**src/rtl/serial_transfer_pkg.sv**
```systemverilog
// -----------------------------------------------------------------------------
// serial_transfer_pkg
// Shared definitions for the serial transfer unit: the FSM state encoding and
// the default parallel width / bit-clock divider.
// Optional feature macro used by the design: SERIAL_PARITY_EN
// -----------------------------------------------------------------------------
package serial_transfer_pkg;

    localparam int unsigned DEFAULT_WIDTH   = 8;
    localparam int unsigned DEFAULT_CLK_DIV = 2;

    typedef enum logic [1:0] {
        ST_IDLE  = 2'b00,
        ST_SHIFT = 2'b01,
        ST_DONE  = 2'b10
    } state_t;

endpackage

```
**src/rtl/bit_tick_gen.sv**
```systemverilog
// -----------------------------------------------------------------------------
// bit_tick_gen
// Divides Clk down to the serial bit rate. While i_run is high an internal
// divider counts 0..CLK_DIV-1; o_bit_end flags the last cycle of each bit and
// o_sclk_phase is high for the second half of each bit. While i_run is low the
// divider is held at zero, so every transfer starts on a fresh bit boundary.
//
// Ports:
//   i_clk        in  1  clock
//   i_rst        in  1  asynchronous active-high reset
//   i_run        in  1  divider enable (high while serializing)
//   o_bit_end    out 1  last cycle of the current bit period
//   o_sclk_phase out 1  serial clock level (low first half, high second half)
// -----------------------------------------------------------------------------
module bit_tick_gen
    import serial_transfer_pkg::*;
#(
    parameter int unsigned CLK_DIV = DEFAULT_CLK_DIV
) (
    input  logic i_clk,
    input  logic i_rst,
    input  logic i_run,
    output logic o_bit_end,
    output logic o_sclk_phase
);

    localparam int unsigned DW = $clog2(CLK_DIV);
    localparam logic [DW-1:0] LAST_DIV = DW'(CLK_DIV - 1);
    localparam logic [DW-1:0] HALF_DIV = DW'(CLK_DIV / 2);

    logic [DW-1:0] r_div;
    logic          w_bit_end;

    assign w_bit_end    = i_run && (r_div == LAST_DIV);
    assign o_bit_end    = w_bit_end;
    assign o_sclk_phase = (r_div >= HALF_DIV);

    always_ff @(posedge i_clk or posedge i_rst) begin
        if (i_rst) begin
            r_div <= '0;
        end else if (!i_run || w_bit_end) begin
            r_div <= '0;
        end else begin
            r_div <= r_div + 1'b1;
        end
    end

endmodule

```
**src/rtl/serial_transfer_unit.sv**
```systemverilog
// -----------------------------------------------------------------------------
// serial_transfer_unit
// Captures a WIDTH-bit word and shifts it out MSB first, CLK_DIV Clk cycles
// per bit, with a mid-bit rising SerialClk. A one-cycle TransferDone pulse
// reports completion; dropping TransferData mid-word aborts silently.
// Optional feature: define SERIAL_PARITY_EN to append one even-parity bit
// after the LSB.
//
// Ports:
//   Clk          in  1      clock (rising edge)
//   Reset        in  1      asynchronous active-high reset
//   SampleData   in  1      capture request for DataIn
//   TransferData in  1      serialize request, held for the whole transfer
//   DataIn       in  WIDTH  parallel word
//   SerialOut    out 1      serial data, MSB first (idle high)
//   SerialClk    out 1      serial bit clock (idle low)
//   TransferDone out 1      one-cycle completion pulse
//   Shifting     out 1      high while a word is being serialized
// -----------------------------------------------------------------------------
module serial_transfer_unit
    import serial_transfer_pkg::*;
#(
    parameter int unsigned WIDTH   = DEFAULT_WIDTH,
    parameter int unsigned CLK_DIV = DEFAULT_CLK_DIV
) (
    input  logic             Clk,
    input  logic             Reset,
    input  logic             SampleData,
    input  logic             TransferData,
    input  logic [WIDTH-1:0] DataIn,
    output logic             SerialOut,
    output logic             SerialClk,
    output logic             TransferDone,
    output logic             Shifting
);

    localparam int unsigned CW = $clog2(WIDTH + 1);
`ifdef SERIAL_PARITY_EN
    localparam int unsigned NBITS = WIDTH + 1;
`else
    localparam int unsigned NBITS = WIDTH;
`endif
    // Counter stops at the last bit index instead of incrementing past it,
    // so it never needs to hold NBITS itself.
    localparam logic [CW-1:0] LAST_BIT = CW'(NBITS - 1);

    state_t           r_state;
    logic [WIDTH-1:0] r_shift;
    logic [CW-1:0]    r_bitcnt;
    logic             r_serial_out;
    logic             r_serial_clk;
    logic             r_done;
    logic             r_shifting;
`ifdef SERIAL_PARITY_EN
    logic             r_parity;
`endif

    logic w_run;
    logic w_bit_end;
    logic w_sclk_phase;
    logic w_fill;

    assign w_run = (r_state == ST_SHIFT);

`ifdef SERIAL_PARITY_EN
    // Filling with the parity bit leaves it at the MSB once the LSB has gone,
    // so the parity bit is sent by the same MSB path as the data bits.
    assign w_fill = r_parity;
`else
    assign w_fill = 1'b0;
`endif

    bit_tick_gen #(
        .CLK_DIV (CLK_DIV)
    ) u_tick (
        .i_clk        (Clk),
        .i_rst        (Reset),
        .i_run        (w_run),
        .o_bit_end    (w_bit_end),
        .o_sclk_phase (w_sclk_phase)
    );

    // Outputs are registered from the current state and therefore trail it by
    // one cycle; an abort forces them idle on the same edge as the state.
    always_ff @(posedge Clk or posedge Reset) begin
        if (Reset) begin
            r_state      <= ST_IDLE;
            r_shift      <= '0;
            r_bitcnt     <= '0;
            r_serial_out <= 1'b1;
            r_serial_clk <= 1'b0;
            r_done       <= 1'b0;
            r_shifting   <= 1'b0;
`ifdef SERIAL_PARITY_EN
            r_parity     <= 1'b0;
`endif
        end else begin
            r_done <= 1'b0;
            case (r_state)
                ST_IDLE: begin
                    r_serial_out <= 1'b1;
                    r_serial_clk <= 1'b0;
                    r_shifting   <= 1'b0;
                    if (SampleData && TransferData) begin
                        r_shift  <= DataIn;
                        r_bitcnt <= '0;
                        r_state  <= ST_SHIFT;
`ifdef SERIAL_PARITY_EN
                        r_parity <= ^DataIn;
`endif
                    end
                end

                ST_SHIFT: begin
                    if (!TransferData) begin
                        r_state      <= ST_IDLE;
                        r_serial_out <= 1'b1;
                        r_serial_clk <= 1'b0;
                        r_shifting   <= 1'b0;
                    end else begin
                        r_serial_out <= r_shift[WIDTH-1];
                        r_serial_clk <= w_sclk_phase;
                        r_shifting   <= 1'b1;
                        if (w_bit_end) begin
                            r_shift <= {r_shift[WIDTH-2:0], w_fill};
                            if (r_bitcnt == LAST_BIT) begin
                                r_state <= ST_DONE;
                            end else begin
                                r_bitcnt <= r_bitcnt + 1'b1;
                            end
                        end
                    end
                end

                ST_DONE: begin
                    r_serial_out <= 1'b1;
                    r_serial_clk <= 1'b0;
                    r_shifting   <= 1'b0;
                    r_done       <= 1'b1;
                    r_state      <= ST_IDLE;
                end

                default: begin
                    r_serial_out <= 1'b1;
                    r_serial_clk <= 1'b0;
                    r_shifting   <= 1'b0;
                    r_state      <= ST_IDLE;
                end
            endcase
        end
    end

    assign SerialOut    = r_serial_out;
    assign SerialClk    = r_serial_clk;
    assign TransferDone = r_done;
    assign Shifting     = r_shifting;

endmodule
```
**config.mk**
```make
export PLATFORM = ihp-sg13g2
export DESIGN_NAME = serial_transfer_unit
export DESIGN_NICKNAME = d
export VERILOG_FILES = /design/src/rtl/serial_transfer_pkg.sv /design/src/rtl/bit_tick_gen.sv /design/src/rtl/serial_transfer_unit.sv
export SDC_FILE = /design/constraint.sdc
export NUM_CORES = 1
export LEC_CHECK = 0
export BUFFER_PORTS_ARGS = -buffer_cell sg13g2_buf_2
export CORE_AREA = 18 18 81 84
export CTS_BUF_LIST = sg13g2_buf_8 sg13g2_buf_16
export DETAILED_ROUTE_END_ITERATION = 10
export DIE_AREA = 0 0 99 102
export PLACE_DENSITY = 0.61
export SETUP_SLACK_MARGIN = 0.3
export SYNTH_ARGS = -nofsm -noshare
export SYNTH_HDL_FRONTEND = slang
export SYNTH_SLANG_ARGS = --single-unit
```
**constraint.sdc**
```tcl
create_clock -name Clk -period 1.7 [get_ports Clk]
set_input_delay 0.255 -clock Clk [delete_from_list [all_inputs] [get_ports Clk]]
set_output_delay 0.255 -clock Clk [all_outputs]
set_load 0.01 [all_outputs]
```
==> metrics <==
synthesized area per cell=approximately 22 um2; Global Route Usage Sum=3.536%; MaxCap Viol Count=0; Die H=about 100 um; Crit path required time=1.72 ns; Most used DFF post-synth=dfrbpq_1; Min-Delay Path Class=flop to flop; Synth area leaders=dfrbpq_1, mux2_1, nand2_1, buf_4, inv_1; register area=about 930 um2; worst path arrival time=1.02 ns; Yosys Warn Count=1; Filler Cell Count=roughly 250; Core ar.=roughly 4000 um2; initial antenna violation count=0; RD Place Congestion=around 0.45; TritonCTS sink count=19; post-synthesis compound-gate area fraction=under 10%; Post-DRT Antenna Nets=0; CP bufs+invs=1; fin crit share=between 50 and 60%; CP endpoint kind=flop; Clock power frac=27.7%; diodes inserted=0; Tapcells=0; CTS HTree Levels=2; P_int=0.001007 W; Worst Path Class, Setup=flop to flop; Final setup viols=0; Setup crit start kind=flop; die area=10100 um2; Slew Limit Headroom=90.74%; Total Power=between 0.001 and 0.0015 W; Simple-Gate Fraction of Synth Area=between 10% and 20%; Net Sw Frac=between 10% and 20%; post-route setup slack=slightly below 0.7 ns; Seq/Total Area, Yosys=around 60%; most numerous cell in the Yosys netlist=dfrbpq_1; root buf cell=buf_8; Power per Cell Area=between 600 and 700 nW/um2; first-pass GRT wire length=about 3800 um; Pre-antenna DRT Iters=3; CP delay by family, top=multiplexers; multi-input logic area=about 570 um2; slowest cell delay on critical path=approximately 0.22 ns; vias per cell=roughly 5.5; Post-CTS Resized=0; synthesized instance count=72; maximum root-to-sink buffer count=2; Distinct cells, synth=20; port buffer count=15; area share of xor/xnor cells in the synthesized design=less than 1%; WL final=approximately 2200 um; Slew Limit Fails=0; area of the mapped netlist=between 1500 and 2000 um2; share of layout cells above drive strength 1=roughly 22%; Fmax=995.6 MHz; Synth top cells by count=dfrbpq_1, mux2_1, nand2_1; Slowest-stage cell, CP=buf_1; hold buffers post-CTS=0; Clk Latency, worst-skew pair=around 0.14 ns; DP Wirelength=1646 um; post-synthesis register bit count=19; status=complete, no violations; I/O Pins=16; dpl ws=between 0.6 and 0.7 ns; site row count=17; Metal4 WL=0 um; Worst-Margin Slew=approximately 0.23 ns; Peak VDD IR=about 3.5 mV; P&R area growth vs syn=16.67%; Post-CTS Repair Setup Buffers=0; RSZ-0062 raised after global routing=no; Seq pwr share=62.6%; Starting DRT DRC Count=23; GRT overflow=0; area share of the largest cell type after synthesis=59.79%; post-synth top area cell=dfrbpq_1; vias in the first global route=around 620; Comb pwr share=under 10%; clk_skew=approximately 0.0026 ns; min cycle time layout=between 1 and 1.5 ns; CTS tree=done; Vias=520; largest family of logic cells by synthesized area=multiplexers; routed length on Metal2=about 1300 um; total CTS buffers=5; largest net degree at the start of global routing=9; mux cell area share after synthesis=about 17%; Metal3 Routed Length=859 um; cell mode on critical path=mux2_1; Crit Path Max Fanout=7; hold_ws=0.2526 ns; Pleak=approximately 150 nW; Die X-Extent=99 um; # DRC=0; max-fanout violation count=0; post-route setup TNS=0 ns; Hold Fails Final Rpt=0; wire per inst=23.20 um; Starting Density=around 39%; worst path cell trace=nand2b_1 -> buf_1 -> mux2_1 -> mux2_1; clock slew at reported path FFs=~0.030 ns; Syn Nets=84; Total Nets Final=roughly 110; Net Sw Power=0.0001805 W
state kept, by name, indices dropped and copies added, names as in the netlist:
| name | count |
|---|---|
| Shifting | 1 |
| TransferDone | 1 |
| u_tick.r_div | 1 |
| r_shift | 8 |
| r_state | 2 |
| r_bitcnt | 4 |
| SerialOut | 1 |
| SerialClk | 1 |
cell type report:
type	instances	area share, %
inverter	5	1.499
timing repair buffer	19	9.091
sequential	19	51.25
clock inverter	1	0.2997
multi-input combinational	46	31.37
clock buffer	5	6.494
cell families (layout without fill, tap and decap cells):
group / after synthesis / count (layout)
compound gates: 7 / 7
buf+inv: 7 / 30
xor+xnor: 1 / 1
simple gates: 23 / 23
flops: 19 / 19
mux: 15 / 15
stage by stage:
stage	util, %	std cells	area, um2
6_report	45.29	95	1816
5_1_grt	45.29	95	1816
3_5_place_dp	42.22	89	1693
3_3_place_gp	42.22	89	1693
4_1_cts	45.29	95	1816
2_1_floorplan	-	72	1557
power groups by stage:
stage,Combinational (W),Sequential [W],Clock (W)
global route,0.000127,0.000752,0.000365
floorplan,0.0000943,0.000741,0
global placement,0.000113,0.000751,0
finish,0.000114,0.000744,0.000329
detailed placement,0.000115,0.000751,0
CTS,0.000116,0.000746,0.000341
cells in the final DEF, fill, tap and decap left out:
cell type,n
buf_8,5
a21o_1,2
nand2_1,6
a21oi_1,1
nand2b_1,3
a22oi_1,2
nand3_1,1
inv_1,6
or3_1,1
nor2b_1,3
nand4_1,1
nor2b_2,1
and2_1,3
xor2_1,1
nor3_1,1
and4_1,1
nor2_1,2
buf_2,15
mux2_1,15
dfrbpq_1,19
o21ai_1,2
buf_1,4
worst paths after layout:
path                                        start                       to  slack [ns]  cells past startpoint
max                        r_state[1]$_DFFE_PP0P_   r_shift[2]$_DFFE_PP0P_        0.70                      4
min in group asynchronous                   Reset   r_shift[3]$_DFFE_PP0P_        0.40                      2
max reg2reg                r_state[1]$_DFFE_PP0P_   r_shift[2]$_DFFE_PP0P_        0.70                      4
min                        r_shift[7]$_DFFE_PP0P_      SerialOut$_DFF_PP1_        0.25                      1
min reg2reg                r_shift[7]$_DFFE_PP0P_      SerialOut$_DFF_PP1_        0.25                      1
max in group asynchronous                   Reset  r_bitcnt[3]$_DFFE_PP0P_        1.00                      3
worst register-to-register path: cells and delay by family, from the launching register on:
| family | cells | stage delay [ns] |
|---|---|---|
| muxes | 2 | 0.32 |
| buffers and inverters | 1 | 0.22 |
| DFF | 1 | 0.21 |
| and+or+nand+nor | 1 | 0.14 |
metal layers:
| metal | up-vias | global-route usage [%] | part of all wire, % |
|---|---|---|---|
| Metal4 | 0 | 0 | 0 |
| Metal1 | 305 | - | - |
| Metal5 | - | 0 | 0 |
| Metal3 | 0 | 5.425 | 39 |
| Metal2 | 215 | 9.074 | 61 |
Note: power is estimated with default switching activity, not from simulation.
